--- src/rtl/calc_key_entry.sv ---
// Keypad front end for the BCD add/subtract datapath.
// Collects one-cycle key events into two 3-digit BCD operands and an
// operation code, and pulses calc_go when the operands are final.
// Ports:
//   clk, rst_n          : clock, asynchronous active-low reset
//   key_valid, key_code : one-cycle key strobe and its code
//   num, sub, sign      : operand A, operand B, op code (10 add, 11 subtract)
//   calc_go             : one-cycle pulse, operands final
//   phase               : 0 ENTER_A, 1 OP_SEL, 2 ENTER_B, 3 DONE
//   entry               : operand currently being edited, for display
module calc_key_entry #(
  parameter int unsigned MAX_DIGITS = 3,
  parameter logic [3:0]  KEY_ADD    = 4'hA,
  parameter logic [3:0]  KEY_SUB    = 4'hB,
  parameter logic [3:0]  KEY_EQ     = 4'hC,
  parameter logic [3:0]  KEY_CLR    = 4'hD,
  parameter logic [3:0]  KEY_BSP    = 4'hE
) (
  input  logic        clk,
  input  logic        rst_n,
  input  logic        key_valid,
  input  logic [3:0]  key_code,
  output logic [11:0] num,
  output logic [11:0] sub,
  output logic [3:0]  sign,
  output logic        calc_go,
  output logic [1:0]  phase,
  output logic [11:0] entry
);

  localparam int unsigned CW = 2;
  localparam logic [3:0] SIGN_ADD = 4'd10;
  localparam logic [3:0] SIGN_SUB = 4'd11;

  typedef enum logic [1:0] {
    ENTER_A = 2'd0,
    OP_SEL  = 2'd1,
    ENTER_B = 2'd2,
    DONE    = 2'd3
  } phase_e;

  phase_e        phase_q, phase_d;
  logic [11:0]   num_q, num_d;
  logic [11:0]   sub_q, sub_d;
  logic [3:0]    sign_q, sign_d;
  logic          calc_go_q, calc_go_d;
  logic [11:0]   entry_q, entry_d;
  logic [CW-1:0] ca_q, ca_d;
  logic [CW-1:0] cb_q, cb_d;

  logic is_digit;
  logic is_op;
  logic a_full;
  logic b_full;
  logic a_cnt;
  logic b_cnt;
  logic d_cnt;

  // Digit classification and counting: leading zeros do not consume a slot.
  always_comb begin
    is_digit = (key_code <= 4'd9);
    is_op    = (key_code == KEY_ADD) || (key_code == KEY_SUB);
    a_full   = (ca_q >= CW'(MAX_DIGITS));
    b_full   = (cb_q >= CW'(MAX_DIGITS));
    a_cnt    = !((num_q == 12'd0) && (key_code == 4'd0));
    b_cnt    = !((sub_q == 12'd0) && (key_code == 4'd0));
    d_cnt    = (key_code != 4'd0);
  end

  // Next-state and output values.
  always_comb begin
    phase_d   = phase_q;
    num_d     = num_q;
    sub_d     = sub_q;
    sign_d    = sign_q;
    ca_d      = ca_q;
    cb_d      = cb_q;
    calc_go_d = 1'b0;

    if (key_valid) begin
      if (key_code == KEY_CLR) begin
        phase_d = ENTER_A;
        num_d   = 12'd0;
        sub_d   = 12'd0;
        sign_d  = SIGN_ADD;
        ca_d    = '0;
        cb_d    = '0;
      end else begin
        unique case (phase_q)
          ENTER_A: begin
            if (is_digit) begin
              if (!a_full) begin
                num_d = {num_q[7:0], key_code};
                if (a_cnt) ca_d = ca_q + CW'(1);
              end
            end else if (is_op) begin
              sign_d  = (key_code == KEY_SUB) ? SIGN_SUB : SIGN_ADD;
              phase_d = OP_SEL;
            end else if (key_code == KEY_BSP) begin
              if (ca_q != '0) begin
                num_d = {4'd0, num_q[11:4]};
                ca_d  = ca_q - CW'(1);
              end
            end
          end
          OP_SEL: begin
            if (is_op) begin
              sign_d = (key_code == KEY_SUB) ? SIGN_SUB : SIGN_ADD;
            end else if (is_digit) begin
              sub_d   = {8'd0, key_code};
              cb_d    = CW'(d_cnt);
              phase_d = ENTER_B;
            end else if (key_code == KEY_BSP) begin
              phase_d = ENTER_A;
            end else if (key_code == KEY_EQ) begin
              sub_d     = 12'd0;
              cb_d      = '0;
              calc_go_d = 1'b1;
              phase_d   = DONE;
            end
          end
          ENTER_B: begin
            if (is_digit) begin
              if (!b_full) begin
                sub_d = {sub_q[7:0], key_code};
                if (b_cnt) cb_d = cb_q + CW'(1);
              end
            end else if (key_code == KEY_BSP) begin
              if (cb_q != '0) begin
                sub_d = {4'd0, sub_q[11:4]};
                cb_d  = cb_q - CW'(1);
              end else begin
                // Nothing left to erase: fall back to operator selection.
                sub_d   = 12'd0;
                phase_d = OP_SEL;
              end
            end else if (key_code == KEY_EQ) begin
              calc_go_d = 1'b1;
              phase_d   = DONE;
            end
          end
          DONE: begin
            // A digit starts a fresh calculation; everything else is ignored.
            if (is_digit) begin
              num_d   = {8'd0, key_code};
              ca_d    = CW'(d_cnt);
              sub_d   = 12'd0;
              cb_d    = '0;
              sign_d  = SIGN_ADD;
              phase_d = ENTER_A;
            end
          end
          default: phase_d = ENTER_A;
        endcase
      end
    end

    entry_d = ((phase_d == ENTER_B) || (phase_d == DONE)) ? sub_d : num_d;
  end

  // State registers.
  always_ff @(posedge clk or negedge rst_n) begin
    if (!rst_n) begin
      phase_q   <= ENTER_A;
      num_q     <= 12'd0;
      sub_q     <= 12'd0;
      sign_q    <= SIGN_ADD;
      calc_go_q <= 1'b0;
      entry_q   <= 12'd0;
      ca_q      <= '0;
      cb_q      <= '0;
    end else begin
      phase_q   <= phase_d;
      num_q     <= num_d;
      sub_q     <= sub_d;
      sign_q    <= sign_d;
      calc_go_q <= calc_go_d;
      entry_q   <= entry_d;
      ca_q      <= ca_d;
      cb_q      <= cb_d;
    end
  end

  assign num     = num_q;
  assign sub     = sub_q;
  assign sign    = sign_q;
  assign calc_go = calc_go_q;
  assign phase   = phase_q;
  assign entry   = entry_q;

endmodule

--- config.mk ---
export PLATFORM = ihp-sg13g2
export DESIGN_NAME = calc_key_entry
export DESIGN_NICKNAME = d
export VERILOG_FILES = /design/src/rtl/calc_key_entry.sv
export SDC_FILE = /design/constraint.sdc
export NUM_CORES = 1
export LEC_CHECK = 0
export ABC_AREA = 1
export BUFFER_PORTS_ARGS = -buffer_cell sg13g2_buf_2
export CORE_MARGIN = 22
export CORE_UTILIZATION = 38
export CTS_BUF_LIST = sg13g2_buf_8
export CTS_CLUSTER_SIZE = 7
export DETAILED_ROUTE_END_ITERATION = 16
export MAX_ROUTING_LAYER = Metal4
export PLACE_DENSITY_LB_ADDON = 0.2
export SLEW_MARGIN = 15
export SYNTH_ARGS = -nofsm -noshare
export SYNTH_HDL_FRONTEND = slang
export SYNTH_SLANG_ARGS = --single-unit
--- constraint.sdc ---
create_clock -name clk -period 1.3 [get_ports clk]
set_input_delay 0.13 -clock clk [delete_from_list [all_inputs] [get_ports clk]]
set_output_delay 0.13 -clock clk [all_outputs]
set_load 0.1 [all_outputs]
# Yosys cells after proc, flatten, opt, wreduce, memory -nomap -nowiden

Cells that the tools add are included.

Output and inout bits: 43
Register bits: 47
Logic and storage cells: 125
Input port bits: 7

Add/sub/neg operators: 4
Reduce and logical (&&, ||, !) cells: 17
Equality and inequality tests: 24
Multiplexer cells: 69
$lt $le $gt $ge: 3

Operators by type and width:

| kind                | number |
|---|---|
| $mux 12             | 19 |
| $mux 2              | 31 |
| $ne 4x4->1 const B  | 11 |
| $pmux 12 s3         | 1 |
| $logic_not 12->1    | 2 |
| $pmux 12 s2         | 1 |
| $eq 4x4->1 const B  | 5 |
| $mux 4              | 4 |
| $pmux 4 s3          | 1 |
| $reduce_bool 4->1   | 3 |
| $reduce_and 10->1   | 1 |
| $ne 3x3->1 const B  | 3 |
| $eq 2x2->1 const B  | 4 |
| $mux 8              | 1 |
| $pmux 2 s4          | 1 |
| $reduce_and 8->1    | 1 |
| $mux 1              | 7 |
| $pmux 2 s3          | 1 |
| $add 2x1->2 const B | 2 |
| $ge 2x2->1 const B  | 2 |
| $le 4x4->1 const B  | 1 |
| $logic_not 4->1     | 1 |
| $pmux 2 s2          | 1 |
| $reduce_and 4->1    | 1 |
| other kinds (8)     | 12 |

# Longest topological paths before layout

Gate-level depths: netlist of run 1.

Word-level depth: 11
Depth in mapped cells: 14
Gate-level depth less buffers: 13

# Least setup slack after synthesis of run 1

No wires, ideal clock.

Path type: register to register
From: register phase_q[0], in the netlist phase[0]
To: register entry_q[3], in the netlist entry[3]
Path buffers: 1
Data arrival time: 1,342 ps
Setup time: 116 ps
Setup slack: -158 ps
Clock period less this slack: 1,458 ps
Cell stages (with the launch flop): 13
Required time: 1,184 ps
Path through: dfrbpq_1 > nand2_2 > inv_2 > nand2_2 > and2_1 > nand2_2 > buf_8 > nand2_1 > nand2_1 > nand2_1 > nand2_2 > nand2_1 > nand2_2

Elaborated cells on any way between the ends: 27
Those cells by class: 5 x eq/ne; 20 x mux; 2 x reduce/logical

RTL lines:

| what                                                 | line | RTL |
|---|---|---|
| from (decl)                                          | 42   | `phase_e phase_q, phase_d;` |
| from (signal assigned)                               | 173  | `phase_q <= phase_d;` |
| $eq 2x2->1 / $logic_not 2->1 (equally long branches) | 89   | `unique case (phase_q)` |
| $pmux 12 s2 (*)                                      | 89   |  |
| $mux 12 (*)                                          | 81   | `if (key_code == KEY_CLR) begin` |
| $mux 12 (*)                                          | 80   | `if (key_valid) begin` |
| net num_d[3]                                         | 43   | `logic [11:0] num_q, num_d;` |
| $mux 12 (*)                                          | 158  | `entry_d = ((phase_d == ENTER_B) \|\| (phase_d == DONE)) ? sub_d : num_d;` |
| net entry_d[3]                                       | 47   | `logic [11:0] entry_q, entry_d;` |
| to (signal assigned)                                 | 178  | `entry_q <= entry_d;` |
| to (decl)                                            | 47   |  |

The timed path passes the listed nets; every way through them passes the cells marked *.
A chain may end at the register's enable or synchronous reset.

# Worst setup path after layout of run 1

From: register phase_q[0], in the netlist phase[0]
To: register entry_q[0], in the netlist entry[0]

The elaborated chain is that of the path after synthesis.

==> impl_metrics.env, run 1 <==
export IMPL_status="finished clean"
export IMPL_ys_warnings_count=1
export IMPL_fin_tns_setup_ns=0
export IMPL_layout_commonest_cell="nand2_1"
export IMPL_antennaDiodeCount=0
export IMPL_cts_root_buf="buf_8"
export IMPL_synth_top_cell_by_area="dfrbpq_1"
export IMPL_power_density_nw_per_um2=1170
export IMPL_die_w_um=161
export IMPL_grt_overflow=0
export IMPL_clk_pin_slew_ns=0.03
export IMPL_vias_per_cell=5.73
export IMPL_use_metal4_pct=0.388
export IMPL_grt_max_degree=9
export IMPL_grt_busiest_layer="Metal2"
export IMPL_ant_nets=0
export IMPL_timing_clock_skew_ns=0.00266
export IMPL_final_cells=471
export IMPL_r2r_start="phase[0]"
export IMPL_die_area_sq_um=25800
export IMPL_cts_sinks=44
export IMPL_netlist_instances=377
export IMPL_post_route_min_period_ns=1.19
export IMPL_synthDominantCellAreaShare_pct=41.7
export IMPL_final_cell_mix="nand2_1, nand2_2, buf_2, dfrbpq_1, buf_1"
export IMPL_core_sq_um=13200
export IMPL_nWellTaps=0
export IMPL_finalNetCount=473
export IMPL_rsz0062_at_grt="true"
export IMPL_end_kind="flop"
export IMPL_path_max_fanout=8
export IMPL_period_share_pct=91.7
export IMPL_ys_ff_latch=44
export IMPL_fanout_violations=0
export IMPL_reg2reg_slack_ns=0.11
export IMPL_holdWs_ns=0.172
export IMPL_post_place_ws_ns=0.0253
export IMPL_critPathLaunchType="flop"
export IMPL_placedCellCount=445
export IMPL_place_congestion=0.633
export IMPL_wl_metal3_um=5390
export IMPL_maxSlewViolCount=0
export IMPL_ys_seq_area_share_pct=41.7
export IMPL_drtIter0Drc=175
export IMPL_maxCapViolCount=0
export IMPL_clk_insertion_delay_late_ns=0.18
export IMPL_arrival_ns=1.25
export IMPL_relSlewSlack_pct=90.7
export IMPL_layout_setup_ws_ns=0.107
export IMPL_p_leak_nw=471
export IMPL_dr_wl_metal4_um=289
export IMPL_use_metal2_pct=15.8
export IMPL_cts_tree="built"
export IMPL_wirelength_um=11800
export IMPL_layout_drive_gt1_share_pct=34.2
export IMPL_portBuffers=46
export IMPL_hp_class="input pin to flop"
export IMPL_groute_usage_overall_pct=8.91
export IMPL_netlist_top_cells_area="dfrbpq_1, nand2_1, nand2_2"
export IMPL_worstMarginPinSlew_ns=0.232
export IMPL_ir_drop_uv=38100
export IMPL_setup_viol=0
export IMPL_wire_per_inst_um=25.0
export IMPL_dr_total_vias=2699
export IMPL_clockBufferDepth=2
export IMPL_die_h_um=161
export IMPL_min_from="key_code[0]"
export IMPL_crit_type="flop to flop"
export IMPL_totalPowerFinal_mw=7.01
export IMPL_synthesis_area_sq_um=5170
export IMPL_wl_metal2_um=6100
export IMPL_numCtsBuffers=9
export IMPL_dr_pass1_iters=4
export IMPL_max_freq_mhz=839
export IMPL_synth_top_flop_cell="dfrbpq_1"
export IMPL_syn2layout_area_growth_pct=16.5
export IMPL_synth_distinct_cells=29
export IMPL_worstSetupStartpoint="phase[0]"
export IMPL_htree_levels=3
export IMPL_metal3_usage_pct=10.2
export IMPL_num_io_pins=50
export IMPL_start_util_pct=39.2
export IMPL_syn_avg_cell_area_sq_um=13.7
export IMPL_antenna_found_initial=0
export IMPL_grt_pass1_wl_um=18700
export IMPL_grt_pass1_vias=2803
export IMPL_hold_violations=0
export IMPL_rows=30
export IMPL_cp_required_ns=1.35
export IMPL_drc_errors=0
export IMPL_dp_hpwl_um=9200
==> metal layers <==
metal   up-vias  part of all wire [%]
Metal3       53                    46
Metal1     1407                     -
Metal2     1239                    52
Metal4        0                   2.5
Metal5        -                     0
==> timing repair <==
item | in CTS | in global routing
setup buffers | 0 | 10
hold buffers | 0 | 0
resized for setup | 0 | 3
endpoints found under the setup margin | 0 | 9
==> power by group <==
part / internal, mW / switching (mW)
Combinational: 0.826 / 2.47
Sequential: 2.52 / 0.292
Clock: 0.525 / 0.381
==> flip-flops by register name, summed over array words and instances, names as in the netlist <==
| register | count |
|---|---|
| sub | 12 |
| phase | 2 |
| entry | 12 |
| ca_q | 2 |
| cb_q | 2 |
| num | 12 |
| calc_go | 1 |
| sign | 1 |
==> synthesized netlist by cell type (2+ instances only) <==
| master | instances |
|---|---|
| nand2_2 | 78 |
| nor3_2 | 2 |
| nand3b_1 | 2 |
| nor4_1 | 5 |
| nand2_1 | 133 |
| buf_1 | 5 |
| and2_1 | 2 |
| nor2_2 | 8 |
| dfrbpq_1 | 44 |
| nand2b_1 | 2 |
| buf_8 | 5 |
| inv_1 | 13 |
| o21ai_1 | 8 |
| inv_2 | 4 |
| buf_4 | 2 |
| nor3_1 | 4 |
| a21oi_1 | 2 |
| a22oi_1 | 17 |
| nand3_1 | 14 |
| nor2_1 | 17 |
| xor2_1 | 2 |
==> layout make-up <==
| class | count | area (sq um) |
|---|---|---|
| clock inverters | 7 | 38.1 |
| fillers | 868 | 7160 |
| repair buffers | 90 | 782 |
| multi-input cells | 300 | 2690 |
| tie cells | 3 | 21.8 |
| inverters | 18 | 111 |
| clock buffers | 9 | 212 |
| flip-flops and latches | 44 | 2160 |
==> cells by family after synthesis <==
group,count (synthesis),share of synthesized area (%)
xor+xnor,2,0.562
simple gates,269,45.7
flops,44,41.7
other cells,2,0.281
compound gates,29,5.85
buf+inv,31,5.87
==> metrics by stage <==
stage	utilization, %	cell area, sq um
after floorplan	-	5180
after global placement	43.1	5680
after detailed placement	43.1	5680
after CTS	45.0	5930
after global routing	45.7	6020
final	45.7	6020
==> worst max-delay path: stages (launching register included) <==
cell,delay [ns]
dfrbpq_2,0.22
nor2_2,0.09
inv_1,0.08
nand2_1,0.06
and2_1,0.11
nand2_2,0.11
buf_1,0.10
nand2_1,0.04
nand2_1,0.06
nand2_1,0.04
nand2_1,0.07
nand2_1,0.05
nand2_1,0.06
==> path summary, 6_finish.rpt <==
kind | end | cells past startpoint
max in group asynchronous | cb_q[1] | 3
min reg2reg | ca_q[0] | 2
min | sign[0] | 3
max | entry[0] | 12
max reg2reg | entry[0] | 12
min in group asynchronous | entry[4] | 1
(Power assumes the default switching activity.)
==> run 2: changes to the inputs <==
==> constraint.sdc (replaced) <==
create_clock -name clk -period 1.3 [get_ports clk]
set_input_delay 0.195 -clock clk [delete_from_list [all_inputs] [get_ports clk]]
set_output_delay 0.195 -clock clk [all_outputs]
set_load 0.1 [all_outputs]
==> impl_metrics.env, run 2 (synthesized netlist as in run 1, its figures left out) <==
export IMPL_finalNetCount=476
export IMPL_dr_pass1_iters=4
export IMPL_wirelength_um=11600
export IMPL_drtIter0Drc=186
export IMPL_num_io_pins=50
export IMPL_path_cells="buf_1 > inv_1 > nor2_2 > a21o_1 > a22oi_1 > nand2_1 > nand2_1 > nand2_2 > nand2_1 > nand2_1"
export IMPL_final_cell_mix="nand2_1, nand2_2, buf_2, dfrbpq_1, buf_1"
export IMPL_path_max_fanout=6
export IMPL_end_kind="flop"
export IMPL_drc_errors=0
export IMPL_arrival_ns=1.25
export IMPL_cts_tree="built"
export IMPL_grt_overflow=0
export IMPL_clk_insertion_delay_late_ns=0.18
export IMPL_die_w_um=161
export IMPL_syn2layout_area_growth_pct=17.9
export IMPL_fanout_violations=0
export IMPL_groute_usage_overall_pct=8.70
export IMPL_crit_buf_inv=2
export IMPL_crit_type="flop to flop"
export IMPL_core_sq_um=13200
export IMPL_fin_tns_setup_ns=0
export IMPL_cpMostUsedCell="nand2_1"
export IMPL_place_congestion=0.627
export IMPL_ir_drop_uv=13000
export IMPL_grt_pass1_vias=2790
export IMPL_clockBufferDepth=2
export IMPL_relSlewSlack_pct=90.0
export IMPL_hp_class="input pin to flop"
export IMPL_die_area_sq_um=25800
export IMPL_htree_levels=3
export IMPL_critPathTopFamily="simple AND/OR/NAND/NOR gates"
export IMPL_antennaDiodeCount=0
export IMPL_holdWs_ns=0.226
export IMPL_worstMarginPinSlew_ns=0.251
export IMPL_p_leak_nw=469
export IMPL_layout_drive_gt1_share_pct=35.4
export IMPL_totalPowerFinal_mw=7.03
export IMPL_rsz0062_at_grt="false"
export IMPL_cp_slowest_cell="dfrbpq_2"
export IMPL_max_stage_delay_ns=0.23
export IMPL_critPathLaunchType="flop"
export IMPL_start_util_pct=39.2
export IMPL_utilization_pct=46.2
export IMPL_timing_clock_skew_ns=0.00508
export IMPL_hold_violations=0
export IMPL_layout_commonest_cell="nand2_1"
export IMPL_die_h_um=161
export IMPL_maxSlewViolCount=0
export IMPL_period_share_pct=92.0
export IMPL_antenna_found_initial=0
export IMPL_dr_total_vias=2664
export IMPL_holdBufCountCts=0
export IMPL_setup_viol=0
export IMPL_portBuffers=46
export IMPL_power_density_nw_per_um2=1150
export IMPL_wire_per_inst_um=24.4
export IMPL_grt_pass1_wl_um=18400
export IMPL_nWellTaps=0
export IMPL_ant_nets=0
export IMPL_numCtsBuffers=9
export IMPL_cts_sinks=44
export IMPL_max_freq_mhz=836
export IMPL_maxCapViolCount=0
export IMPL_cts_root_buf="buf_8"
export IMPL_grt_max_degree=9
export IMPL_vias_per_cell=5.62
export IMPL_post_route_min_period_ns=1.20
export IMPL_rows=30
export IMPL_dp_hpwl_um=9240
export IMPL_cp_required_ns=1.36
export IMPL_clk_pin_slew_ns=0.03
export IMPL_status="finished clean"
-- run 2: worst paths after layout --
path,cells past startpoint,endpoint,slack [ns],startpoint
setup / recovery,10,entry[0],0.10,phase[0]
hold / removal,3,sign[0],0.23,key_code[0]
setup reg to reg,10,entry[0],0.10,phase[0]
hold reg to reg,2,sign[0],0.29,sign[0]
max in group asynchronous,3,entry[10],0.68,rst_n
min in group asynchronous,1,sub[10],0.28,rst_n
-- run 2: area by class of cell --
cell class / instances / area, sq um
tie: 3 / 21.8
clock inverter: 7 / 38.1
fill: 857 / 7080
sequential: 44 / 2160
inverter: 18 / 112
timing repair buffer: 93 / 847
multi-input combinational: 300 / 2700
clock buffer: 9 / 212
-- run 2: repair_timing --
item	in CTS	in global routing
endpoints found under the setup margin	0	10
resized for setup	0	4
setup buffers	0	5
-- run 2: report_power, final --
group,switching (mW),internal [mW]
combinational,2.48,0.849
clock,0.373,0.525
sequential,0.290,2.52
-- run 2: through the flow --
stage | area, sq um | setup slack (ns) | cells
2_1_floorplan | 5180 | 0.0585 | 378
3_3_place_gp | 5790 | 0.00102 | 453
3_5_place_dp | 5790 | -0.0151 | 453
4_1_cts | 6040 | 0.0529 | 469
5_1_grt | 6090 | 0.00691 | 474
6_report | 6090 | 0.104 | 474
-- run 2: per-layer routing --
layer / routed length (um) / part of all wire (%) / GRT usage [%] / vias up
Metal1: - / - / - / 1419
Metal2: 5820 / 50 / 15.1 / 1200
Metal3: 5460 / 47 / 10.3 / 45
Metal4: 280 / 2.4 / 0.247 / 0
Metal5: 0 / 0 / - / -
-- run 2: tightest hold or removal path, stage by stage --
cell and delay [ns]:
buf_2 0.07, nand3_1 0.05, o21ai_1 0.05
==> run 3: changes to the inputs <==
--- a/config.mk
+++ b/config.mk
@@ -6,12 +6,12 @@
 export NUM_CORES = 1
 export LEC_CHECK = 0
 export ABC_AREA = 1
-export BUFFER_PORTS_ARGS = -buffer_cell sg13g2_buf_2
 export CORE_MARGIN = 22
 export CORE_UTILIZATION = 38
 export CTS_BUF_LIST = sg13g2_buf_8
 export CTS_CLUSTER_SIZE = 7
 export DETAILED_ROUTE_END_ITERATION = 16
+export DONT_BUFFER_PORTS = 1
 export MAX_ROUTING_LAYER = Metal4
 export PLACE_DENSITY_LB_ADDON = 0.2
 export SLEW_MARGIN = 15
==> impl_metrics.env, run 3 (synthesized netlist as in run 1, its figures left out) <==
export IMPL_htree_levels=3
export IMPL_maxSlewViolCount=0
export IMPL_place_congestion=0.632
export IMPL_path_cells="nand2_2 > inv_2 > nand2_2 > nand2_1 > nor2_2 > nand2_2 > buf_4 > nand2_2 > nand2_2 > nand2_1 > nand2_2 > nand2_2 > nand2_2"
export IMPL_cts_tree="built"
export IMPL_rows=30
export IMPL_relSlewSlack_pct=82.0
export IMPL_clockBufferDepth=2
export IMPL_period_share_pct=92.9
export IMPL_status="finished clean"
export IMPL_grt_max_degree=45
export IMPL_top_layer_used="Metal4"
export IMPL_clk_insertion_delay_late_ns=0.17
export IMPL_dp_hpwl_um=8840
export IMPL_fillCellCount=848
export IMPL_whs_endpoint="phase[0]"
export IMPL_numCtsBuffers=9
export IMPL_ir_drop_uv=12300
export IMPL_post_route_min_period_ns=1.21
export IMPL_r2r_start="phase[0]"
export IMPL_grt_pass1_wl_um=17700
export IMPL_drtIter0Drc=196
export IMPL_dr_pass1_iters=4
export IMPL_maxCapViolCount=0
export IMPL_dr_wl_metal4_um=190
export IMPL_antenna_found_initial=0
export IMPL_p_leak_nw=494
export IMPL_holdBufCountCts=0
export IMPL_cpMostUsedCell="nand2_2"
export IMPL_crit_buf_inv=2
export IMPL_arrival_ns=1.26
export IMPL_grt_overflow=0
export IMPL_grt_pass1_vias=2642
export IMPL_num_io_pins=50
export IMPL_setup_viol=0
export IMPL_nWellTaps=0
export IMPL_critPathLaunchType="flop"
export IMPL_groute_usage_overall_pct=8.54
export IMPL_worstMarginPinSlew_ns=0.453
export IMPL_critPathTopFamily="simple AND/OR/NAND/NOR gates"
export IMPL_hp_class="input pin to flop"
export IMPL_layout_drive_gt1_share_pct=26.5
export IMPL_vias_per_cell=5.89
export IMPL_wl_metal2_um=5790
export IMPL_wirelength_um=11300
export IMPL_end_kind="flop"
export IMPL_wire_per_inst_um=26.2
export IMPL_portBuffers=0
export IMPL_timing_clock_skew_ns=0.00292
export IMPL_clk_pin_slew_ns=0.03
export IMPL_core_sq_um=13200
export IMPL_die_w_um=161
export IMPL_min_from="key_valid"
export IMPL_die_area_sq_um=25800
export IMPL_power_density_nw_per_um2=1200
export IMPL_crit_type="flop to flop"
export IMPL_fin_tns_setup_ns=0
export IMPL_reg2reg_slack_ns=0.09
export IMPL_cp_required_ns=1.36
export IMPL_die_h_um=161
export IMPL_cts_sinks=44
export IMPL_start_util_pct=39.2
export IMPL_antennaDiodeCount=0
export IMPL_hold_violations=0
export IMPL_r2r_end="entry[8]"
export IMPL_cts_root_buf="buf_8"
export IMPL_max_freq_mhz=828
export IMPL_fanout_violations=0
export IMPL_cp_slowest_cell="dfrbpq_2"
export IMPL_finalNetCount=433
export IMPL_dr_total_vias=2538
export IMPL_final_cell_mix="nand2_1, nand2_2, buf_1, dfrbpq_1, inv_1"
export IMPL_whs_path_depth=1
export IMPL_syn2layout_area_growth_pct=8.89
export IMPL_layout_commonest_cell="nand2_1"
export IMPL_holdWs_ns=0.112
export IMPL_utilization_pct=42.7
export IMPL_path_max_fanout=7
export IMPL_drc_errors=0
export IMPL_max_stage_delay_ns=0.24
export IMPL_ant_nets=0
export IMPL_reg2reg_depth=13
export IMPL_wl_metal3_um=5310
## run 3: changes by cell type in the layout (fill, tap and decap cells not counted), moves of 2 or more
cell and change:
buf_1 +9, buf_2 -47, buf_4 -2, buf_8 -3, nor2_1 +2, nor2_2 -2
## run 3: routing by layer
| metal | vias up | track usage, % |
|---|---|---|
| Metal1 | 1329 | - |
| Metal4 | 0 | 0 |
| Metal5 | - | - |
| Metal2 | 1172 | 15.0 |
| Metal3 | 37 | 10.1 |
## run 3: power breakdown
| part | switching (mW) | internal (mW) | total, mW |
|---|---|---|---|
| Sequential | 0.890 | 2.52 | 3.41 |
| Combinational | 1.80 | 0.613 | 2.42 |
| Clock | 0.371 | 0.525 | 0.897 |
## run 3: per-stage QoR
step,total power [mW],setup WS [ns],std cells,area [sq um]
finish,6.72,0.0927,431,5620
global route,7.06,-0.00736,431,5620
CTS,6.78,0.0558,429,5600
detailed placement,5.87,0.0118,413,5350
global placement,5.87,0.0246,413,5350
floorplan,5.38,0.0585,378,5180
## run 3: how the worst max path moves through the flow
stage	start	end	slack [ns]	cells past startpoint
global placement	key_code[2]	entry[4]	0.02	11
global route	phase[0]	entry[9]	-0.007	12
detailed placement	key_code[2]	entry[4]	0.01	10
finish	phase[0]	entry[8]	0.09	13
CTS	phase[0]	entry[4]	0.06	12
floorplan	phase[0]	entry[3]	0.06	12
## run 3: area by class of cell
class | count | area, sq um | share of cell area, %
sequential | 44 | 2160 | 38.4
inverter | 18 | 111 | 1.97
clock buffer | 9 | 212 | 3.77
tie | 3 | 21.8 | 0.387
clock inverter | 7 | 38.1 | 0.677
multi-input combinational | 300 | 2700 | 47.9
timing repair buffer | 50 | 386 | 6.87
## run 3: repair_timing
action | in CTS | in global routing
gates resized for setup | 0 | 2
setup buffers | 0 | 2
endpoints found under the setup margin | 0 | 9
